### src/rtl/alu_pkg.sv
// Shared ALU definitions: opcodes, flag bit positions, issue FSM states and
// the legal-opcode helper.
package alu_pkg;

    localparam int ALU_OP_W = 4;
    typedef logic [ALU_OP_W-1:0] alu_op_t;

    localparam alu_op_t ALU_ADD = 4'd1;
    localparam alu_op_t ALU_SUB = 4'd2;
    localparam alu_op_t ALU_MUL = 4'd3;
    localparam alu_op_t ALU_DIV = 4'd4;
    localparam alu_op_t ALU_AND = 4'd5;
    localparam alu_op_t ALU_OR  = 4'd6;
    localparam alu_op_t ALU_XOR = 4'd7;
    localparam alu_op_t ALU_NOT = 4'd8;
    localparam alu_op_t ALU_SHL = 4'd9;
    localparam alu_op_t ALU_SHR = 4'd10;

    localparam int FLAG_POSITIVE = 3;
    localparam int FLAG_OVERFLOW = 2;
    localparam int FLAG_CARRY    = 1;
    localparam int FLAG_ZERO     = 0;

    typedef enum logic [2:0] {
        ST_IDLE,
        ST_EXEC,
        ST_START,
        ST_WAIT,
        ST_DONE
    } state_t;

    function automatic logic is_legal_op(input alu_op_t op);
        return (op >= ALU_ADD) && (op <= ALU_SHR);
    endfunction

endpackage

### src/rtl/alu_issue_if.sv
// Request, ALU-side and writeback signals of the issue stage.
// slave: the alu_issue block; master: CPU control, ALU and writeback consumer.
interface alu_issue_if #(
    parameter int N            = 16,
    parameter int ALU_OP_COUNT = 4,
    parameter int FLAGS_COUNT  = 4
);

    logic                    req_valid;
    logic                    req_ready;
    logic [ALU_OP_COUNT-1:0] req_opcode;
    logic [N-1:0]            req_a;
    logic [N-1:0]            req_b;
    logic [3:0]              req_dst;

    logic [N-1:0]            alu_a;
    logic [N-1:0]            alu_b;
    logic [ALU_OP_COUNT-1:0] alu_opcode;
    logic                    alu_start;
    logic [N-1:0]            alu_result;
    logic [N-1:0]            alu_high;
    logic [FLAGS_COUNT-1:0]  alu_flags;
    logic                    alu_finished;

    logic                    wb_valid;
    logic                    wb_ready;
    logic [3:0]              wb_dst;
    logic [N-1:0]            wb_result;
    logic [N-1:0]            wb_high;
    logic [FLAGS_COUNT-1:0]  wb_flags;
    logic                    wb_high_we;
    logic                    wb_err;

    modport slave (
        input  req_valid, req_opcode, req_a, req_b, req_dst,
        output req_ready,
        output alu_a, alu_b, alu_opcode, alu_start,
        input  alu_result, alu_high, alu_flags, alu_finished,
        output wb_valid, wb_dst, wb_result, wb_high, wb_flags, wb_high_we, wb_err,
        input  wb_ready
    );

    modport master (
        output req_valid, req_opcode, req_a, req_b, req_dst,
        input  req_ready,
        input  alu_a, alu_b, alu_opcode, alu_start,
        output alu_result, alu_high, alu_flags, alu_finished,
        input  wb_valid, wb_dst, wb_result, wb_high, wb_flags, wb_high_we, wb_err,
        output wb_ready
    );

endinterface

### src/rtl/alu_watchdog.sv
// Saturating WAIT-cycle counter; timeout is asserted while enabled and the
// count equals TIMEOUT.
module alu_watchdog #(
    parameter int TIMEOUT = 63
) (
    input  logic clk,
    input  logic rst_n,
    input  logic clear,
    input  logic enable,
    output logic timeout
);

    localparam int W = $clog2(TIMEOUT + 1);

    logic [W-1:0] count;

    always_ff @(posedge clk) begin
        if (!rst_n) begin
            count <= '0;
        end else if (clear) begin
            count <= '0;
        end else if (enable && (count != W'(TIMEOUT))) begin
            count <= count + 1'b1;
        end
    end

    assign timeout = enable && (count == W'(TIMEOUT));

endmodule

### src/rtl/alu_issue.sv
// ALU operation sequencer: request handshake, DIV start/finished protocol and
// registered writeback. Optional macro: ALU_DIV_ZERO_TRAP_EN.
module alu_issue
    import alu_pkg::*;
#(
    parameter int N            = 16,
    parameter int ALU_OP_COUNT = 4,
    parameter int FLAGS_COUNT  = 4,
    parameter int TIMEOUT      = 63
) (
    input logic        CLK,
    input logic        RST_N,
    alu_issue_if.slave bus
);

    state_t state;
    state_t next_state;

    logic armed;
    logic accept;
    logic div_trap;
    logic ready;
    logic start;
    logic valid;
    logic wd_clear;
    logic wd_enable;
    logic wd_timeout;

    logic [N-1:0]            alu_a_q;
    logic [N-1:0]            alu_b_q;
    logic [ALU_OP_COUNT-1:0] alu_op_q;
    logic [3:0]              wb_dst_q;
    logic [N-1:0]            wb_result_q;
    logic [N-1:0]            wb_high_q;
    logic [FLAGS_COUNT-1:0]  wb_flags_q;
    logic                    wb_high_we_q;
    logic                    wb_err_q;

`ifdef ALU_DIV_ZERO_TRAP_EN
    assign div_trap = (bus.req_opcode == ALU_DIV) && (bus.req_b == '0);
`else
    assign div_trap = 1'b0;
`endif

    // armed keeps req_ready low in the reset cycle even though state is IDLE
    always_ff @(posedge CLK) begin
        if (!RST_N) begin
            state <= ST_IDLE;
            armed <= 1'b0;
        end else begin
            state <= next_state;
            armed <= 1'b1;
        end
    end

    always_comb begin
        next_state = state;
        case (state)
            ST_IDLE: begin
                if (accept) begin
                    if (!is_legal_op(bus.req_opcode) || div_trap) begin
                        next_state = ST_DONE;
                    end else if (bus.req_opcode == ALU_DIV) begin
                        next_state = ST_START;
                    end else begin
                        next_state = ST_EXEC;
                    end
                end
            end
            ST_EXEC:  next_state = ST_DONE;
            ST_START: next_state = ST_WAIT;
            ST_WAIT: begin
                if (bus.alu_finished || wd_timeout) begin
                    next_state = ST_DONE;
                end
            end
            ST_DONE: begin
                if (bus.wb_ready) begin
                    next_state = ST_IDLE;
                end
            end
            default: next_state = ST_IDLE;
        endcase
    end

    always_comb begin
        ready     = 1'b0;
        start     = 1'b0;
        valid     = 1'b0;
        wd_clear  = 1'b0;
        wd_enable = 1'b0;
        case (state)
            ST_IDLE:  ready = armed;
            ST_START: begin
                start    = 1'b1;
                wd_clear = 1'b1;
            end
            ST_WAIT:  wd_enable = 1'b1;
            ST_DONE:  valid = 1'b1;
            default:  ;
        endcase
    end

    assign accept = ready && bus.req_valid;

    // wb_* are cleared on acceptance so every completion path only sets what it owns
    always_ff @(posedge CLK) begin
        if (!RST_N) begin
            alu_a_q      <= '0;
            alu_b_q      <= '0;
            alu_op_q     <= '0;
            wb_dst_q     <= '0;
            wb_result_q  <= '0;
            wb_high_q    <= '0;
            wb_flags_q   <= '0;
            wb_high_we_q <= 1'b0;
            wb_err_q     <= 1'b0;
        end else begin
            case (state)
                ST_IDLE: begin
                    if (accept) begin
                        alu_a_q      <= bus.req_a;
                        alu_b_q      <= bus.req_b;
                        wb_dst_q     <= bus.req_dst;
                        wb_result_q  <= '0;
                        wb_high_q    <= '0;
                        wb_flags_q   <= '0;
                        wb_high_we_q <= 1'b0;
                        wb_err_q     <= 1'b0;
                        if (!is_legal_op(bus.req_opcode)) begin
                            alu_op_q <= '0;
                            wb_err_q <= 1'b1;
                        end else begin
                            alu_op_q <= bus.req_opcode;
                            if (div_trap) begin
                                wb_result_q <= '1;
                                wb_high_q   <= bus.req_a;
                                wb_err_q    <= 1'b1;
                            end
                        end
                    end
                end
                ST_EXEC: begin
                    wb_result_q <= bus.alu_result;
                    wb_flags_q  <= bus.alu_flags;
                    if (alu_op_q == ALU_MUL) begin
                        wb_high_q    <= bus.alu_high;
                        wb_high_we_q <= 1'b1;
                    end
                end
                ST_WAIT: begin
                    if (bus.alu_finished) begin
                        wb_result_q  <= bus.alu_result;
                        wb_high_q    <= bus.alu_high;
                        wb_flags_q   <= bus.alu_flags;
                        wb_high_we_q <= 1'b1;
                    end else if (wd_timeout) begin
                        wb_err_q <= 1'b1;
                    end
                end
                ST_DONE: begin
                    if (bus.wb_ready) begin
                        alu_op_q <= '0;
                    end
                end
                default: ;
            endcase
        end
    end

    alu_watchdog #(
        .TIMEOUT(TIMEOUT)
    ) u_watchdog (
        .clk    (CLK),
        .rst_n  (RST_N),
        .clear  (wd_clear),
        .enable (wd_enable),
        .timeout(wd_timeout)
    );

    assign bus.req_ready  = ready;
    assign bus.alu_a      = alu_a_q;
    assign bus.alu_b      = alu_b_q;
    assign bus.alu_opcode = alu_op_q;
    assign bus.alu_start  = start;
    assign bus.wb_valid   = valid;
    assign bus.wb_dst     = wb_dst_q;
    assign bus.wb_result  = wb_result_q;
    assign bus.wb_high    = wb_high_q;
    assign bus.wb_flags   = wb_flags_q;
    assign bus.wb_high_we = wb_high_we_q;
    assign bus.wb_err     = wb_err_q;

endmodule

### src/flat_wrapper.sv
// flat-port wrapper written by rule: the top's interface ports become plain ports
module alu_issue_flat import alu_pkg::*;
#(
    parameter int N            = 16,
    parameter int ALU_OP_COUNT = 4,
    parameter int FLAGS_COUNT  = 4,
    parameter int TIMEOUT      = 63
)
  (CLK, RST_N, bus_req_valid, bus_req_opcode, bus_req_a, bus_req_b, bus_req_dst, bus_req_ready, bus_alu_a, bus_alu_b, bus_alu_opcode, bus_alu_start, bus_alu_result, bus_alu_high, bus_alu_flags, bus_alu_finished, bus_wb_valid, bus_wb_dst, bus_wb_result, bus_wb_high, bus_wb_flags, bus_wb_high_we, bus_wb_err, bus_wb_ready);
  alu_issue_if #(.N(N), .ALU_OP_COUNT(ALU_OP_COUNT), .FLAGS_COUNT(FLAGS_COUNT)) bus_i ();
  input logic CLK;
  input logic RST_N;
  input wire logic [$bits(bus_i.req_valid)-1:0] bus_req_valid;
  input wire logic [$bits(bus_i.req_opcode)-1:0] bus_req_opcode;
  input wire logic [$bits(bus_i.req_a)-1:0] bus_req_a;
  input wire logic [$bits(bus_i.req_b)-1:0] bus_req_b;
  input wire logic [$bits(bus_i.req_dst)-1:0] bus_req_dst;
  output wire logic [$bits(bus_i.req_ready)-1:0] bus_req_ready;
  output wire logic [$bits(bus_i.alu_a)-1:0] bus_alu_a;
  output wire logic [$bits(bus_i.alu_b)-1:0] bus_alu_b;
  output wire logic [$bits(bus_i.alu_opcode)-1:0] bus_alu_opcode;
  output wire logic [$bits(bus_i.alu_start)-1:0] bus_alu_start;
  input wire logic [$bits(bus_i.alu_result)-1:0] bus_alu_result;
  input wire logic [$bits(bus_i.alu_high)-1:0] bus_alu_high;
  input wire logic [$bits(bus_i.alu_flags)-1:0] bus_alu_flags;
  input wire logic [$bits(bus_i.alu_finished)-1:0] bus_alu_finished;
  output wire logic [$bits(bus_i.wb_valid)-1:0] bus_wb_valid;
  output wire logic [$bits(bus_i.wb_dst)-1:0] bus_wb_dst;
  output wire logic [$bits(bus_i.wb_result)-1:0] bus_wb_result;
  output wire logic [$bits(bus_i.wb_high)-1:0] bus_wb_high;
  output wire logic [$bits(bus_i.wb_flags)-1:0] bus_wb_flags;
  output wire logic [$bits(bus_i.wb_high_we)-1:0] bus_wb_high_we;
  output wire logic [$bits(bus_i.wb_err)-1:0] bus_wb_err;
  input wire logic [$bits(bus_i.wb_ready)-1:0] bus_wb_ready;
  assign bus_i.req_valid = bus_req_valid;
  assign bus_i.req_opcode = bus_req_opcode;
  assign bus_i.req_a = bus_req_a;
  assign bus_i.req_b = bus_req_b;
  assign bus_i.req_dst = bus_req_dst;
  assign bus_req_ready = bus_i.req_ready;
  assign bus_alu_a = bus_i.alu_a;
  assign bus_alu_b = bus_i.alu_b;
  assign bus_alu_opcode = bus_i.alu_opcode;
  assign bus_alu_start = bus_i.alu_start;
  assign bus_i.alu_result = bus_alu_result;
  assign bus_i.alu_high = bus_alu_high;
  assign bus_i.alu_flags = bus_alu_flags;
  assign bus_i.alu_finished = bus_alu_finished;
  assign bus_wb_valid = bus_i.wb_valid;
  assign bus_wb_dst = bus_i.wb_dst;
  assign bus_wb_result = bus_i.wb_result;
  assign bus_wb_high = bus_i.wb_high;
  assign bus_wb_flags = bus_i.wb_flags;
  assign bus_wb_high_we = bus_i.wb_high_we;
  assign bus_wb_err = bus_i.wb_err;
  assign bus_i.wb_ready = bus_wb_ready;
  alu_issue #(.N(N), .ALU_OP_COUNT(ALU_OP_COUNT), .FLAGS_COUNT(FLAGS_COUNT), .TIMEOUT(TIMEOUT)) u_core (.CLK(CLK), .RST_N(RST_N), .bus(bus_i));
endmodule
### config.mk
export PLATFORM = ihp-sg13g2
export DESIGN_NAME = alu_issue_flat
export DESIGN_NICKNAME = d
export VERILOG_FILES = /design/src/rtl/alu_pkg.sv /design/src/rtl/alu_issue_if.sv /design/src/rtl/alu_watchdog.sv /design/src/rtl/alu_issue.sv /design/src/flat_wrapper.sv
export SDC_FILE = /design/constraint.sdc
export NUM_CORES = 1
export LEC_CHECK = 0
export ABC_AREA = 1
export BUFFER_PORTS_ARGS = -buffer_cell sg13g2_buf_2
export CORE_UTILIZATION = 45
export DETAILED_ROUTE_END_ITERATION = 10
export GPL_TIMING_DRIVEN = 0
export PLACE_DENSITY = 0.77
export SLEW_MARGIN = 10
export SYNTH_ARGS = -nofsm -noshare
export SYNTH_HDL_FRONTEND = slang
export SYNTH_SLANG_ARGS = --single-unit
### constraint.sdc
create_clock -name CLK -period 1.1 [get_ports CLK]
set_input_delay 0.11 -clock CLK [delete_from_list [all_inputs] [get_ports CLK]]
set_output_delay 0.11 -clock CLK [all_outputs]
set_load 0.02 [all_outputs]
; ---- Yosys cells after proc, flatten, opt, wreduce, memory -nomap -nowiden
; Cells that the tools add are included.
[totals]
inputBits = 81
output_inout_bits = 81
regBits = 88
[classes]
addsub = 1
n_reduce_logical = 16
n_mux = 33
n_eq_ne = 15
bitwise = 1
order_cmp = 2
[ops]
columns = cell, count
row1 = one-hot mux 16 bit (3 select lines), 2
row2 = two-way mux 16 bit, 4
row3 = two-way mux 4 bit, 5
row4 = one-hot mux 3 bit (5 select lines), 1
row5 = two-way mux 1 bit, 12
row6 = two-way mux 3 bit, 4
row7 = one-hot mux 4 bit (3 select lines), 1
row8 = AND reduction 3 bit, 3
row9 = != test 2 x 1 -> 1 bit (second input constant), 4
row10 = one-hot mux 4 bit (2 select lines), 1
row11 = AND reduction 4 bit, 2
row12 = adder 6 x 1 -> 6 bit (second input constant), 1
row13 = == test 3 x 2 -> 1 bit (second input constant), 2
row14 = == test 6 bit (second input constant), 1
row15 = != test 2 bit (second input constant), 3
row16 = != test 6 bit (second input constant), 1
row17 = == test 4 x 2 -> 1 bit (second input constant), 1
row18 = == test 4 x 3 -> 1 bit (second input constant), 1
row19 = >= comparator 4 x 1 -> 1 bit (second input constant), 1
row20 = less-or-equal comparator 4 bit (second input constant), 1
row21 = logical AND 1 bit, 4
row22 = nonzero test 2 bit, 2
row23 = == test 3 x 1 -> 1 bit (second input constant), 1
row24 = == test 3 bit (second input constant), 1
row25 = other kinds (9), 9

; ---- Logic depth before layout (Yosys ltp)
[logic_depth]
depth_word = 6
ltp_mapped = 10
ltp_nobuf = 10

; ---- Hierarchy
; A second synthesis with hierarchy kept.
[hier_totals]
hier_cells = 487
hier_area_um2 = 7611.4
[by_module_without_submodules]
columns = module, instances, area_per_inst_um2, cells_per_inst
row1 = alu_issue, 1, 7018.1, 448
row2 = alu_watchdog, 1, 593.3, 39

; ---- Worst setup path after synthesis
; Ideal clock, no wire load.
[synth_timing]
kind = flip-flop to flip-flop
start = register u_core.state[2]
end = register u_core.state[2]
setup_slack_ps = 36
required_ps = 982
period_less_slack_ps = 1064
n_path_buf = 0
setup_time_ps = 118
stages_incl_launch_ff = 10
t_arrival_ps = 947
cell_sequence = dfrbpq_1 -> inv_2 -> nor3_1 -> nand2b_1 -> nand2_1 -> inv_1 -> nand2_1 -> nand2_1 -> nand2_1 -> nor2b_1
[synth_via]
elab_chain_len = 6
word_cells_on_any_way = 15
[synth_rtl]
columns = item, line_no
row1 = from (decl), alu_issue.sv:16  ; state_t state;
row2 = from (signal assigned), alu_issue.sv:51  ; state <= next_state;
row3 = == test 3 x 2 -> 1 bit, "alu_issue.sv:58, alu_issue.sv:92"
row4 = two-way mux 1 bit, alu_issue.sv:92  ; case (state)
row5 = logical AND 1 bit, alu_watchdog.sv:27  ; assign timeout = enable && (count == W'(TIMEOUT));
row6 = logical OR 1 bit, alu_issue.sv:73  ; if (bus.alu_finished || wd_timeout) begin
row7 = != test 2 x 1 -> 1 bit (no source line), n/a
row8 = AND reduction 3 bit (no source line), n/a
; Several ways; a longest one is shown, not always the timed one.
; A chain may end at the register's enable or synchronous reset.

; ---- Worst setup path after layout
[layout_timing]
start = register u_core.state[1]
end = register u_core.alu_b_q[7], in the netlist u_core.bus.alu_b[7]
[layout_via]
elab_chain_len = 4
[layout_rtl]
columns = item, line_no
row1 = zero test 3 bit *, "alu_issue.sv:92, alu_issue.sv:119"
row2 = two-way mux 1 bit, alu_issue.sv:92
row3 = logical AND 1 bit, alu_issue.sv:104  ; assign accept = ready && bus.req_valid;
row4 = AND reduction 2 bit (no source line) *, n/a
row5 = to (signal assigned), alu_issue.sv:123  ; alu_b_q <= bus.req_b;
row6 = to (decl), alu_issue.sv:30  ; logic [N-1:0] alu_b_q;
; Mark *: on every way between the ends. The rest lies on a longest branch, timed or not.

==> results.md <==
* Post-synthesis sequential area ratio at between 50% and 60%
* Tcrit/Tclk final at 109%
* Post-Syn Instances at 473
* Max stage delay cell, worst path: dfrbpq_2
* Failing checks: max-fanout violations, negative setup slack
* Grt ovf at 0
* Worst Hold Class: in -> reg
* N_diodes at 0
* Metal2 Routed Length at between 10,000 and 15,000 um
* Crit Path Category: reg -> reg
* WP data required at 1.30 ns
* GRT Total Usage at 11.5%
* CP max FO at 8
* Die Area at 26,800 sq um
* Clock Tree Buf Depth at 2
* H-tree Lvls at 4
* Critical Path Most Common Cell: buf_16
* CP arrival at 1.40 ns
* Final net count at about 970
* Min Hold Slack at 0.0418 ns
* Delay-heaviest family, CP: buffers and inverters
* Slew headroom at roughly nine tenths
* CP Buf/Inv Count at 4
* Clock sinks at 88
* CP startpoint: u_core.state[1]
* Max Cap Violations at 0
* Final setup viols at 80
* Top cells by area, synth: dfrbpq_1, a21oi_1, nor2_1
* Critical-path cell list: nor2_2, nand2_2, nor3_2, buf_2, buf_8, buf_16, buf_16, o21ai_1, a21oi_1
* Worst-Skew Late Latency at 0.33 ns
* Yosys warns at 1
* FF/Latch Area at 4310 sq um
* Synth area leader: dfrbpq_1
* Final worst path period need at 1.20 ns
* R2R Path Start: u_core.state[1]
* Routability Congestion at between 0.5 and 0.6
* DR vias at 4,752
* Initial antenna violation count at 0
* Top cell type's share of synthesized area at 57.9%
* Area of the multi-input gates at 2940 sq um
* Clock transition at path regs at 0.04 ns
* DR WL Metal4 at roughly 1500 um
* Leak Pwr at roughly 330 nW
* Status: finished with violations
* DRC at 0
* Pre-antenna DRT Iters at 5
* Largest net degree at the start of global routing at 17
* Initial core utilization at 46.6%
* Share of layout cells above drive strength 1 at 37.3%
* Die width at 164 um
* Total Power at 15.6 mW
* Fillcell total at 544
* RSZ-0062 raised after global routing: yes
* Setup crit end kind: register
* Yosys cell types at 25
* P per Cell Area at 1200 nW/um^2
* Startpoint types: register
* Port buffer count at between 150 and 200
* Global-route wire length before repair at 34,200 um
* Metal3 WL at roughly 9000 um
* Num ports at 162
* Tapcells at 0
* Worst Hold Launch: RST_N
* Via/cell ratio at 5.33
* Main synth FF type: dfrbpq_1
* Slew @ Worst Pin at approximately 0.24 ns
* Core area at between 15,000 and 20,000 sq um
* Detailed Route Iter0 Violations at 260
* Synth Register Bits at 88
* HPWL after detailed placement at about 14,000 um
* Max-fanout violation count at 1
* Syn avg cell area at 15.7 sq um
* Crit path largest cell delay at 0.20 ns
* Mapped Area at 7450 sq um
* Total Wirelength at 23,400 um
* CTS tree: built
* Final core utilization at 81.3%
* Clock buffer count from CTS at 17
* FMAX at 834 MHz
* Vias in the first global route at 4,735
* Wire per inst at approximately 26 um
* Clock Tree Root: buf_4
* Post-route clock skew at 0.00428 ns
* Final setup margin at -0.0994 ns
* Die Y at 164 um
* Final ANT Viol Nets at 0
* Worst VDD drop at 50,100 uV
* Max-slew violation count at 0
* Sum Neg Setup Slack at -3.43 ns
* P&R area growth vs syn at 74.4%
* Number of cell rows at 33
* Endpoints failing hold at 0
registers in the layout, summed over array words and instances, names as in the netlist:
name	count
u_core.bus.alu_b	16
u_core.bus.wb_high_we	1
u_core.bus.wb_high	16
u_core.state	3
u_core.bus.wb_flags	4
u_core.bus.alu_opcode	4
u_core.bus.wb_result	16
u_core.u_watchdog.count	6
u_core.armed	1
u_core.bus.wb_err	1
u_core.bus.alu_a	16
u_core.bus.wb_dst	4
logic make-up (layout without fill, tap and decap cells):
group	count (synthesis)	in the layout	synth area share [%]
other	1	88	0.0974
and+or+nand+nor	188	188	20.7
buffers and inverters	83	414	7.38
DFF	88	88	57.9
xor gates and xnor gates	1	1	0.195
AOI/OAI and AO/OA	112	112	13.8
worst paths after layout:
check	to	slack [ns]	cells past startpoint
min	u_core.bus.alu_opcode[1]	0.04	3
min reg2reg	u_core.bus.wb_flags[3]	0.28	2
max reg2reg	u_core.bus.alu_b[7]	-0.1	9
max	u_core.bus.alu_b[7]	-0.1	9
layer usage:
| metal | GRT usage, % | part of all wire (%) | vias up |
|---|---|---|---|
| Metal1 | - | - | 2370 |
| Metal2 | 31.2 | 54 | 2148 |
| Metal3 | 15.8 | 39 | 230 |
| Metal4 | 0.942 | 6.6 | 4 |
| Metal5 | 0 | 0.021 | - |
placed cells by master, fill, tap and decap left out:
cell and instances:
buf_2 177, tiehi 88, dfrbpq_1 86, dlygate4sd3_1 60
inv_1 58, buf_1 52, a21oi_1 49, buf_8 45
nand2_1 45, o21ai_1 43, nor2_2 41, nor2_1 32
a21oi_2 18, nor3_2 16, nand4_1 16, buf_16 15
nor3_1 9, nand2_2 9, nand3_1 9, inv_2 4
nand2b_1 4, nor2b_1 4, buf_4 3, nor2b_2 2
a22oi_1 2, dfrbpq_2 2, and3_1 1, xnor2_1 1
cells in the mapped netlist, types with 2 or more instances:
cell / n
nand2_1: 51
inv_1: 53
nand2b_1: 4
nor3_1: 23
buf_2: 11
nand4_1: 16
nor2_1: 72
nand3_1: 9
o21ai_1: 43
buf_1: 16
nor3_2: 2
a21oi_1: 66
a22oi_1: 2
nand2_2: 3
dfrbpq_1: 88
nor2b_1: 5
metrics by stage:
| step | area [sq um] | instances | setup WS [ns] |
|---|---|---|---|
| 3_5_place_dp | 9750 | 750 | -0.500 |
| 6_report | 13000 | 891 | -0.0994 |
| 3_3_place_gp | 9540 | 721 | -0.214 |
| 4_1_cts | 12400 | 868 | -0.0784 |
| 5_1_grt | 13000 | 891 | -0.185 |
| 2_1_floorplan | 8080 | 560 | 0.0357 |
where the power goes:
| part | internal, mW | switching [mW] |
|---|---|---|
| logic | 4.11 | 3.79 |
| clock network | 1.12 | 0.835 |
| registers | 5.44 | 0.315 |
| total | 10.7 | 4.94 |
area by class of cell:
type / count / share of cell area (%)
tie cells: 88 / 4.92
plain buffers: 24 / 3.25
multi-input cells: 301 / 22.7
repair buffers: 311 / 30.3
clock inverters: 8 / 0.335
inverters: 54 / 2.32
flip-flops and latches: 88 / 33.2
clock buffers: 17 / 3.02
repair_timing:
item,in CTS,in global routing
hold buffers,60,0
setup buffers,35,29
endpoints found under the hold margin,60,0
setup endpoints to repair,87,89
pin swaps,30,34
gates resized for setup,160,55
tightest hold or removal path: cells and delay by family:
family                 cells  cell delay (ns)
AOI/OAI and AO/OA          1             0.05
buffers and inverters      2             0.17
(Power assumes the default switching activity.)
